File: src/rtl/approx_adder_error_monitor.sv
// Sweeps every {a,b} pair into an external approximate adder and accumulates error metrics.
// Latency: done pulses 2^(2*WIDTH)+PIPE+1 cycles after start; no backpressure, start ignored unless idle.
module approx_adder_error_monitor #(
    parameter int WIDTH = 8,
    parameter int PIPE  = 1
) (
    input  logic                 clk,
    input  logic                 rst_n,
    input  logic                 start,
    output logic [WIDTH-1:0]     op_a,
    output logic [WIDTH-1:0]     op_b,
    input  logic [WIDTH:0]       dut_sum,
    output logic                 busy,
    output logic                 done,
    output logic [2*WIDTH:0]     err_count,
    output logic [3*WIDTH:0]     sum_ed,
    output logic [WIDTH:0]       max_ed,
    output logic [WIDTH-1:0]     worst_a,
    output logic [WIDTH-1:0]     worst_b
);

    localparam int PW = 2 * WIDTH;
    localparam logic [1:0]      DRAIN_LAST = (PIPE > 0) ? 2'(PIPE - 1) : 2'd0;
    localparam logic [PW-1:0]   PAIR_ONE   = 1;
    localparam logic [2*WIDTH:0] ERR_ONE   = 1;

    typedef enum logic [1:0] {
        S_IDLE,
        S_SWEEP,
        S_DRAIN,
        S_DONE
    } state_e;

    state_e             state_q, state_d;
    logic [PW-1:0]      pair_q, pair_d;
    logic [1:0]         drain_q, drain_d;
    logic               busy_q, busy_d;
    logic               done_q, done_d;
    logic [2*WIDTH:0]   err_q, err_d;
    logic [3*WIDTH:0]   sum_q, sum_d;
    logic [WIDTH:0]     max_q, max_d;
    logic [WIDTH-1:0]   worst_a_q, worst_a_d;
    logic [WIDTH-1:0]   worst_b_q, worst_b_d;

    logic               cap_vld;
    logic [WIDTH-1:0]   cap_a, cap_b;
    logic [WIDTH:0]     exact, ed;
    logic               cap_en;

    // Operands are re-timed to line up with the adder's result latency.
    generate
        if (PIPE == 0) begin : g_comb
            assign cap_vld = (state_q == S_SWEEP);
            assign cap_a   = pair_q[PW-1:WIDTH];
            assign cap_b   = pair_q[WIDTH-1:0];
        end else begin : g_chain
            logic [PIPE-1:0]  vld_q, vld_d;
            logic [WIDTH-1:0] a_q [PIPE];
            logic [WIDTH-1:0] a_d [PIPE];
            logic [WIDTH-1:0] b_q [PIPE];
            logic [WIDTH-1:0] b_d [PIPE];

            always_comb begin
                vld_d[0] = (state_q == S_SWEEP);
                a_d[0]   = pair_q[PW-1:WIDTH];
                b_d[0]   = pair_q[WIDTH-1:0];
                for (int i = 1; i < PIPE; i++) begin
                    vld_d[i] = vld_q[i-1];
                    a_d[i]   = a_q[i-1];
                    b_d[i]   = b_q[i-1];
                end
            end

            always_ff @(posedge clk) begin
                if (!rst_n) begin
                    vld_q <= '0;
                    for (int i = 0; i < PIPE; i++) begin
                        a_q[i] <= '0;
                        b_q[i] <= '0;
                    end
                end else begin
                    vld_q <= vld_d;
                    for (int i = 0; i < PIPE; i++) begin
                        a_q[i] <= a_d[i];
                        b_q[i] <= b_d[i];
                    end
                end
            end

            assign cap_vld = vld_q[PIPE-1];
            assign cap_a   = a_q[PIPE-1];
            assign cap_b   = b_q[PIPE-1];
        end
    endgenerate

    assign exact  = {1'b0, cap_a} + {1'b0, cap_b};
    assign ed     = (exact >= dut_sum) ? (exact - dut_sum) : (dut_sum - exact);
    assign cap_en = cap_vld && ((state_q == S_SWEEP) || (state_q == S_DRAIN));

    always_comb begin
        state_d   = state_q;
        pair_d    = pair_q;
        drain_d   = drain_q;
        err_d     = err_q;
        sum_d     = sum_q;
        max_d     = max_q;
        worst_a_d = worst_a_q;
        worst_b_d = worst_b_q;

        case (state_q)
            S_IDLE: begin
                if (start) begin
                    state_d   = S_SWEEP;
                    pair_d    = '0;
                    err_d     = '0;
                    sum_d     = '0;
                    max_d     = '0;
                    worst_a_d = '0;
                    worst_b_d = '0;
                end
            end
            S_SWEEP: begin
                if (pair_q == '1) begin
                    drain_d = 2'd0;
                    state_d = (PIPE == 0) ? S_DONE : S_DRAIN;
                end else begin
                    pair_d = pair_q + PAIR_ONE;
                end
            end
            S_DRAIN: begin
                if (drain_q == DRAIN_LAST) begin
                    state_d = S_DONE;
                end else begin
                    drain_d = drain_q + 2'd1;
                end
            end
            default: begin
                state_d = S_IDLE;
                pair_d  = '0;
            end
        endcase

        if (cap_en) begin
            if (ed != '0) begin
                err_d = err_q + ERR_ONE;
            end
            sum_d = sum_q + {{(2*WIDTH){1'b0}}, ed};
            // Strict compare: ties keep the earliest pair in sweep order.
            if (ed > max_q) begin
                max_d     = ed;
                worst_a_d = cap_a;
                worst_b_d = cap_b;
            end
        end

        busy_d = (state_d == S_SWEEP) || (state_d == S_DRAIN);
        done_d = (state_d == S_DONE);
    end

    always_ff @(posedge clk) begin
        if (!rst_n) begin
            state_q   <= S_IDLE;
            pair_q    <= '0;
            drain_q   <= '0;
            busy_q    <= 1'b0;
            done_q    <= 1'b0;
            err_q     <= '0;
            sum_q     <= '0;
            max_q     <= '0;
            worst_a_q <= '0;
            worst_b_q <= '0;
        end else begin
            state_q   <= state_d;
            pair_q    <= pair_d;
            drain_q   <= drain_d;
            busy_q    <= busy_d;
            done_q    <= done_d;
            err_q     <= err_d;
            sum_q     <= sum_d;
            max_q     <= max_d;
            worst_a_q <= worst_a_d;
            worst_b_q <= worst_b_d;
        end
    end

    assign op_a      = pair_q[PW-1:WIDTH];
    assign op_b      = pair_q[WIDTH-1:0];
    assign busy      = busy_q;
    assign done      = done_q;
    assign err_count = err_q;
    assign sum_ed    = sum_q;
    assign max_ed    = max_q;
    assign worst_a   = worst_a_q;
    assign worst_b   = worst_b_q;

endmodule

File: config.mk
export PLATFORM = ihp-sg13g2
export DESIGN_NAME = approx_adder_error_monitor
export DESIGN_NICKNAME = d
export VERILOG_FILES = /design/src/rtl/approx_adder_error_monitor.sv
export SDC_FILE = /design/constraint.sdc
export NUM_CORES = 1
export LEC_CHECK = 0
export ABC_AREA = 0
export BUFFER_PORTS_ARGS = -buffer_cell sg13g2_buf_2
export CAP_MARGIN = 20
export CORE_ASPECT_RATIO = 1.75
export CORE_MARGIN = 25
export CORE_UTILIZATION = 54
export CTS_CLUSTER_SIZE = 8
export DETAILED_ROUTE_END_ITERATION = 7
export GPL_TIMING_DRIVEN = 0
export HOLD_SLACK_MARGIN = 0.05
export PLACE_DENSITY = 0.87
export SETUP_SLACK_MARGIN = 0.4
export SYNTH_ARGS = -nofsm -noshare
export SYNTH_HDL_FRONTEND = slang
export SYNTH_SLANG_ARGS = --single-unit
File: constraint.sdc
create_clock -name clk -period 3.4 [get_ports clk]
set_clock_uncertainty 0.15 [all_clocks]
set_input_delay 0.68 -clock clk [delete_from_list [all_inputs] [get_ports clk]]
set_output_delay 0.68 -clock clk [all_outputs]
set_load 0.01 [all_outputs]
==> flow_summary.ini, run 1 <==
[grt]
antenna_found_initial = 0
grt_pass1_vias = 7868
grt_usage = 0.111
grt_max_degree = 17
grt_pass1_wl_mm = 54.5
grt_overflow = 0

[setup_path]
crit_required_ps = 3420
r2r-end = sum_ed[21]
rrSetupSlack_ps = -600
worstPathArrival_ps = 4020
worst_setup_path_start_kind = flop
r2r_start = g_chain.b_q[0][1]
crit_type = flop to flop
critPathCaptureType = flop
worst_r2r_path_depth = 26
crit_fanout = 7

[cts]
clock-sinks = 106
hold_buffers = 0
clkLatencyLatePin_ps = 310
cts_root_buf = buf_8
path_clk_slew_ps = 40
clock_path_buffers = 2
numCtsBuffers = 17
htree_levels = 4
cts_tree = done

[timing]
setup-tns-final_ps = -19440
rsz0062_at_grt = true
fin_ws_ps = -601
slew_violations = 0
period_share = 1.18
setup_viol = 52
slew_headroom = 0.856
hold_viol = 0
min_period_ps = 4000
fanout_violations = 1
fmax_ghz = 0.250
worst_pin_slew_ps = 362

[worst_hold_path]
min_path_cells = 2
hold_path_class = flop to flop
whs_endpoint = worst_b[1]
hold_start = worst_b[1]

[floorplanning]
ios = 97
taps = 0
start_util = 0.548
dieHeight_um = 256
die_area_um2 = 42900
fp-row-count = 54
core-area_um2 = 23900
die_x_um = 168

[power_and_ir_drop]
power.share.switching = 0.193
power_frac_clock = 0.354
cellPowerDensity_nw_per_um2 = 170
p_switching_w = 0.000601
seqPwrFrac = 0.548
comb_power_share = 0.098
p_leak_nw = 504
p_int_w = 0.00252
ir_drop_v = 0.00401

[placed_design]
placed_cells = 1186
place_congestion = 0.516
dp_hpwl_mm = 24.3
portBuffers = 93

[routing]
drt_iter0_drc = 985
drtAntennaViolNets = 0
vias = 9415
vias_per_cell = 6.85
drt_first_pass_iters = 5
wl_per_cell_um = 30.4
drc = 0
totalWireLength_mm = 41.9

[synth]
yosysMostFrequentCell = nor2_1
synth.distinct_cells = 33
ys.flop_type = dfrbpq_1
syn_area_per_cell_um2 = 13.8
netlist.area_leader.share = 0.396
synth_common_cells = nor2_1 (118), dfrbpq_1 (106), o21ai_1 (87)
synthTopCellsByArea = dfrbpq_1 (40%), nor2_1 (6.5%), o21ai_1 (6.0%), a21oi_1 (5.5%), nand2_1 (4.6%)
yosysTopAreaCell = dfrbpq_1
ys_warn_count = 1
synth-seq-area-share = 0.396
syn_inst = 948
synth-seq-cells = 106
syn-cell-area_um2 = 13100

[job]
drv_cap = 0

[finish]
finalNetCount = 1383
drive_above_1_share = 0.199
multi_input_area_um2 = 7340
seq_area_um2 = 5200
final_util = 0.766
synthToLayoutAreaGrowth_pct = 39.9
final_cell_count_no_fill = 1375
antenna_cells = 0
num-fill-cells = 951

[outcome]
outcome = finished, violations left
failed_checks = fanout limit, setup timing
## state kept, by name (all words and copies together) (netlist names)
register,cells
drain_q,2
done,1
worst_b,8
worst_a,8
pair_q,16
g_chain.a_q,8
err_count,17
sum_ed,25
busy,1
state_q,2
max_ed,9
g_chain.b_q,8
cap_vld,1
## placed cells by master, fill, tap and decap left out, types with 15 or more instances in the layout
cell	count
and2_1	36
a21oi_2	19
buf_16	28
buf_8	32
buf_1	198
o21ai_1	87
nor2_1	104
a21oi_1	64
xnor2_1	24
tiehi	106
nand4_1	16
a21o_1	24
nand3_1	46
nor3_1	22
a221oi_1	17
inv_1	42
mux2_1	15
nand2_1	72
dfrbpq_1	102
buf_2	127
a22oi_1	36
## kinds of logic (layout without fill, tap and decap cells)
family | after synthesis | in the layout | share of synthesized area
simple gates | 423 | 423 | 0.281
buf+inv | 117 | 439 | 0.0668
flops | 106 | 106 | 0.396
xor+xnor | 38 | 38 | 0.0421
mux | 15 | 15 | 0.0208
other cells | 1 | 106 | 0.000554
compound gates | 248 | 248 | 0.192
## stage by stage
stage | setup WS (ps) | power, W | instance area, um2 | hold WS (ps)
finish | -601 | 0.00312 | 18300 | 134
global route | -743 | 0.00319 | 18300 | 157
CTS | -41.5 | 0.00307 | 17600 | 136
detailed placement | -1130 | 0.00196 | 15200 | 129
global placement | -698 | 0.00194 | 14900 | 125
floorplan | -249 | 0.00188 | 14000 | 141
## worst max-delay path, cell delays in order, from the launching register on
cell,delay (ps)
dfrbpq_2,190
buf_8,80
xnor2_1,150
buf_2,130
o21ai_1,100
nand4_1,160
o21ai_1,180
nand3_1,110
a221oi_1,190
buf_2,160
a21oi_2,90
nand3_1,80
buf_8,90
buf_2,130
mux2_1,190
nand3_1,80
o21ai_1,110
a221oi_1,280
o21ai_1,160
buf_4,110
a221oi_1,200
nand2b_2,170
buf_2,100
nand4_1,110
buf_2,150
or3_1,160
a21oi_2,70
## final cells by class
cell class / count / area share
Clock buffer: 17 / 0.0409
Sequential cell: 106 / 0.284
Inverter: 37 / 0.0111
Multi-Input combinational cell: 724 / 0.401
Timing Repair Buffer: 299 / 0.164
Clock inverter: 6 / 0.00178
Buffer: 80 / 0.0552
Tie cell: 106 / 0.0420
## routing by layer
metal   GRT usage  vias to the layer above  routed length [um]
Metal4     0.0234                       22                7890
Metal3      0.139                     1010               14300
Metal2      0.305                     4273               19500
Metal1          -                     4110                   -
Metal5          0                        -                  89
## power groups by stage
stage          logic [W]  registers [W]  clock network [W]
4_1_cts         0.000264        0.00171            0.00110
2_1_floorplan   0.000157        0.00172                  0
3_5_place_dp    0.000236        0.00172                  0
3_3_place_gp    0.000217        0.00172                  0
5_1_grt         0.000326        0.00171            0.00115
6_report        0.000306        0.00171            0.00111
## worst max-delay path by stage
stage                      startpoint         end  slack [ps]  cells past startpoint
finish              g_chain.b_q[0][1]  sum_ed[21]        -600                     26
global route        g_chain.b_q[0][1]  sum_ed[21]        -740                     26
CTS                 g_chain.b_q[0][1]  sum_ed[24]         -40                     26
detailed placement         dut_sum[0]  sum_ed[24]       -1130                     26
global placement           dut_sum[0]  sum_ed[24]        -700                     23
floorplan                  dut_sum[0]  sum_ed[24]        -250                     23
## what timing repair did
| action | in CTS | in global routing |
|---|---|---|
| endpoints found under the setup margin | 73 | 75 |
| gates resized for setup | 104 | 74 |
| pin swaps | 82 | 71 |
| setup buffers | 123 | 43 |
Power figures use the tool's default switching activity.
==> run 2, diff against run 1 <==
--- a/config.mk
+++ b/config.mk
@@ -7,15 +7,15 @@
 export LEC_CHECK = 0
 export ABC_AREA = 0
 export BUFFER_PORTS_ARGS = -buffer_cell sg13g2_buf_2
-export CAP_MARGIN = 20
+export CAP_MARGIN = 5
 export CORE_ASPECT_RATIO = 1.75
 export CORE_MARGIN = 25
-export CORE_UTILIZATION = 54
+export CORE_UTILIZATION = 55
 export CTS_CLUSTER_SIZE = 8
 export DETAILED_ROUTE_END_ITERATION = 7
 export GPL_TIMING_DRIVEN = 0
 export HOLD_SLACK_MARGIN = 0.05
-export PLACE_DENSITY = 0.87
+export PLACE_DENSITY = 0.85
 export SETUP_SLACK_MARGIN = 0.4
 export SYNTH_ARGS = -nofsm -noshare
 export SYNTH_HDL_FRONTEND = slang
==> constraint.sdc (replaced) <==
create_clock -name clk -period 4.89 [get_ports clk]
set_clock_uncertainty 0.15 [all_clocks]
set_input_delay 0.978 -clock clk [delete_from_list [all_inputs] [get_ports clk]]
set_output_delay 0.978 -clock clk [all_outputs]
set_load 0.01 [all_outputs]
==> flow_summary.ini, run 2 (same netlist as run 1, synthesis figures left out) <==
[timing]
hold_viol = 0
period_share = 0.872
min_period_ps = 4260
setup_viol = 0
setup-tns-final_ps = 0
slew_headroom = 0.846
slew_violations = 0
fmax_ghz = 0.235
worst_pin_slew_ps = 386
rsz0062_at_grt = false
hold_ws_ps = 134
fanout_violations = 1

[routing]
vias = 7668
drtAntennaViolNets = 0
totalWireLength_mm = 30.6
drt_iter0_drc = 604
drc = 0
vias_per_cell = 6.25
wl_per_cell_um = 24.9
drt_first_pass_iters = 5

[finish]
final_util = 0.686
final_cell_mix = nor2_1 (118), buf_1 (113), buf_2 (111), dfrbpq_1 (106), tiehi (106)
final_cell_count_no_fill = 1227
finalNetCount = 1235
synthToLayoutAreaGrowth_pct = 21.9
drive_above_1_share = 0.117
antenna_cells = 0
num-fill-cells = 1188
layout_commonest_cell = nor2_1
largest_reg_flops = 25

[power_and_ir_drop]
ir_drop_v = 0.00845
cellPowerDensity_nw_per_um2 = 132
p_leak_nw = 533
totalPowerFinal_w = 0.00211

[floorplanning]
fp-row-count = 53
ios = 97
die_area_um2 = 42400
core-area_um2 = 23300
dieHeight_um = 254
start_util = 0.563
taps = 0
die_x_um = 167

[setup_path]
timing.critical_path.slowest_cell_delay_ps = 280
worstPathArrival_ps = 4290
crit_required_ps = 4920
critPathTopFamily = compound AO/OA/AOI/OAI gates
crit_fanout = 8
cp_slowest_cell = a221oi_1
worst_setup_path_start_kind = input pin
critPathCaptureType = flop
crit_type = input pin to flop
critPathBufInv = 7

[placed_design]
dp_hpwl_mm = 24.6
place_congestion = 0.518
portBuffers = 93
placed_cells = 1186

[cts]
hold_buffers = 0
cts_root_buf = buf_8
clkLatencyLatePin_ps = 300
cts_tree = done
clock-sinks = 106
numCtsBuffers = 17
clock_path_buffers = 2
htree_levels = 4
path_clk_slew_ps = 30

[grt]
grt_usage = 0.0952
grt_pass1_vias = 6913
grt_max_degree = 17
grt_overflow = 0
grt_pass1_wl_mm = 46.7
antenna_found_initial = 0

[outcome]
failed_checks = fanout limit
outcome = finished, violations left

[worst_hold_path]
hold_path_class = flop to flop

[job]
drv_cap = 0
-- run 2: changes by cell type in the layout (fill, tap and decap cells not counted), moves of 11 or more --
cell / before / now
a21oi_2: 19 / 3
buf_16: 28 / 16
nand2_2: 11 / 0
nand2_1: 72 / 83
a21oi_1: 64 / 80
nor2_2: 14 / 0
buf_8: 32 / 5
buf_2: 127 / 111
buf_1: 198 / 113
nor2_1: 104 / 118
-- run 2: final cells by class --
| type | count | area, um2 | share of cell area |
|---|---|---|---|
| Tie cell | 106 | 769 | 0.0482 |
| Timing Repair Buffer | 151 | 1290 | 0.0809 |
| Multi-Input combinational cell | 724 | 7050 | 0.442 |
| Clock inverter | 6 | 32.7 | 0.00205 |
| Inverter | 37 | 201 | 0.0126 |
| Sequential cell | 106 | 5190 | 0.325 |
| Buffer | 80 | 673 | 0.0422 |
| Clock buffer | 17 | 749 | 0.0469 |
-- run 2: per-stage QoR --
stage               worst slack [ps]  instance area [um2]
floorplan                        848                13900
global placement                 342                14700
detailed placement              32.6                15000
CTS                              419                15800
global route                     322                16000
finish                           626                16000
-- run 2: final timing paths --
path,start,endpoint,slack [ps],depth (start not counted)
setup / recovery,dut_sum[0],sum_ed[24],630,25
hold / removal,worst_b[5],worst_b[5],130,2
hold reg to reg,worst_b[5],worst_b[5],130,2
setup reg to reg,g_chain.b_q[0][5],sum_ed[24],710,25
-- run 2: repair_timing --
action,CTS,global route
gates resized for setup,1,6
pin swaps,0,6
setup endpoints to repair,5,27
setup buffers,1,17
-- run 2: worst register-to-register path: cells and delay by family, from the launching register on --
kind	cells	stage delay [ps]
AO/OA/AOI/OAI	8	1290
flip-flops	1	160
buffers and inverters	7	820
multiplexers	2	360
AND/OR/NAND/NOR	7	1080
XOR/XNOR	1	220
-- run 2: power breakdown --
group	switching (W)	internal, W
Sequential	0.00000350	0.00118
Combinational	0.000115	0.0000520
Clock	0.000260	0.000493
Total	0.000379	0.00173
-- run 2: routing by layer --
| layer | global-route usage | wire length, um |
|---|---|---|
| Metal2 | 0.264 | 16300 |
| Metal3 | 0.126 | 11700 |
| Metal4 | 0.00720 | 2630 |
| Metal5 | 0 | 4 |
==> run 3, diff against run 2 <==
--- a/config.mk
+++ b/config.mk
@@ -13,8 +13,10 @@
 export CORE_UTILIZATION = 55
 export CTS_CLUSTER_SIZE = 8
 export DETAILED_ROUTE_END_ITERATION = 7
+export GPL_ROUTABILITY_DRIVEN = 0
 export GPL_TIMING_DRIVEN = 0
 export HOLD_SLACK_MARGIN = 0.05
+export MAX_ROUTING_LAYER = Metal4
 export PLACE_DENSITY = 0.85
 export SETUP_SLACK_MARGIN = 0.4
 export SYNTH_ARGS = -nofsm -noshare
==> flow_summary.ini, run 3 (same netlist as run 1, synthesis figures left out) <==
[cts]
htree_levels = 4
hold_buffers = 0
numCtsBuffers = 17
path_clk_slew_ps = 30
cts_tree = done
clock-sinks = 106
clock_path_buffers = 2
clkLatencyLatePin_ps = 300
cts_root_buf = buf_8

[timing]
fanout_violations = 1
setup-tns-final_ps = 0
rsz0062_at_grt = false
min_period_ps = 4300
slew_violations = 0
slew_headroom = 0.846
period_share = 0.880
hold_viol = 0
fmax_ghz = 0.232
setup_viol = 0
worst_pin_slew_ps = 386

[finish]
antenna_cells = 0
largest_reg_flops = 25
layout_commonest_cell = nor2_1
finalNetCount = 1235
drive_above_1_share = 0.117
multi_input_area_um2 = 7050
num-fill-cells = 1188
postLayoutCellArea_um2 = 16000
synthToLayoutAreaGrowth_pct = 21.9
seq_area_um2 = 5190
final_cell_mix = nor2_1 (118), buf_1 (113), buf_2 (111), dfrbpq_1 (106), tiehi (106)

[floorplanning]
core-area_um2 = 23300
start_util = 0.563
taps = 0
fp-row-count = 53
ios = 97
die_x_um = 167
dieHeight_um = 254
die_area_um2 = 42400

[routing]
drtAntennaViolNets = 0
vias_per_cell = 6.21
vias = 7623
wl_per_cell_um = 24.9
drt_iter0_drc = 572
drt_first_pass_iters = 5
totalWireLength_mm = 30.6
drc = 0

[grt]
grt_pass1_vias = 6951
grt_max_degree = 17
grt_usage = 0.132
antenna_found_initial = 0
grt_overflow = 0
grt_pass1_wl_mm = 46.8

[setup_path]
cp_slowest_cell = a221oi_1
crit_path_frequent_cell = o21ai_1
crit_type = input pin to flop
worstPathArrival_ps = 4330
critPathCaptureType = flop
timing.critical_path.slowest_cell_delay_ps = 280
crit_required_ps = 4910
worst_r2r_path_depth = 25
crit_fanout = 8
worst_setup_path_start_kind = input pin

[worst_hold_path]
hold_path_class = flop to flop
min_path_cells = 2

[power_and_ir_drop]
p_leak_nw = 533
ir_drop_v = 0.00851
cellPowerDensity_nw_per_um2 = 132

[job]
drv_cap = 0

[placed_design]
portBuffers = 93
dpl_cell_area_um2 = 15000
dp_hpwl_mm = 24.6

[outcome]
failed_checks = fanout limit
outcome = finished, violations left
[run 3: cell counts in the layout (fill, tap and decap cells not counted)]
No cell type changed its count.
[run 3: worst max-delay path: cells and delay by family]
kind            cells  cell delay [ps]
compound gates      9             1290
simple gates        7              880
buf+inv             7              810
xor+xnor            1              190
mux                 1              180
[run 3: final timing paths]
kind           endpoint              start  slack, ps
max          sum_ed[24]         dut_sum[0]        590
min          worst_b[5]         worst_b[5]        130
max reg2reg  sum_ed[24]  g_chain.b_q[0][5]        690
min reg2reg  worst_b[5]         worst_b[5]        130
[run 3: report_power, final]
part	switching (W)	internal, W
Combinational	0.000115	0.0000520
Clock	0.000258	0.000493
Sequential	0.00000351	0.00118
Total	0.000377	0.00173
[run 3: final cells by class]
type                       instances  share of cell area
timing repair buffer             151              0.0809
multi-input combinational        724               0.442
clock inverter                     6             0.00205
clock buffer                      17              0.0469
tie                              106              0.0482
inverter                          37              0.0126
sequential                       106               0.325
buffer                            80              0.0422
[run 3: routing by layer]
layer,vias to the layer above,track usage,wire [um]
Metal5,-,-,0
Metal4,0,0.00668,2720
Metal1,3812,-,-
Metal2,3419,0.264,16200
Metal3,392,0.127,11700
[run 3: what timing repair did]
| item | CTS | global route |
|---|---|---|
| endpoints found under the setup margin | 5 | 27 |
| resized for setup | 1 | 6 |
| setup buffers | 1 | 17 |
| pin swaps | 0 | 6 |
[run 3: per-stage QoR]
stage | hold slack, ps | setup WS, ps | instances | power [W] | utilization
final | 134 | 586 | 1227 | 0.00211 | 0.686
after global routing | 153 | 322 | 1227 | 0.00216 | 0.686
after CTS | 138 | 419 | 1210 | 0.00211 | 0.679
after detailed placement | 129 | 32.6 | 1186 | 0.00136 | 0.644
after global placement | 125 | 342 | 1146 | 0.00134 | 0.632
after floorplan | 142 | 848 | 1053 | 0.00130 | -
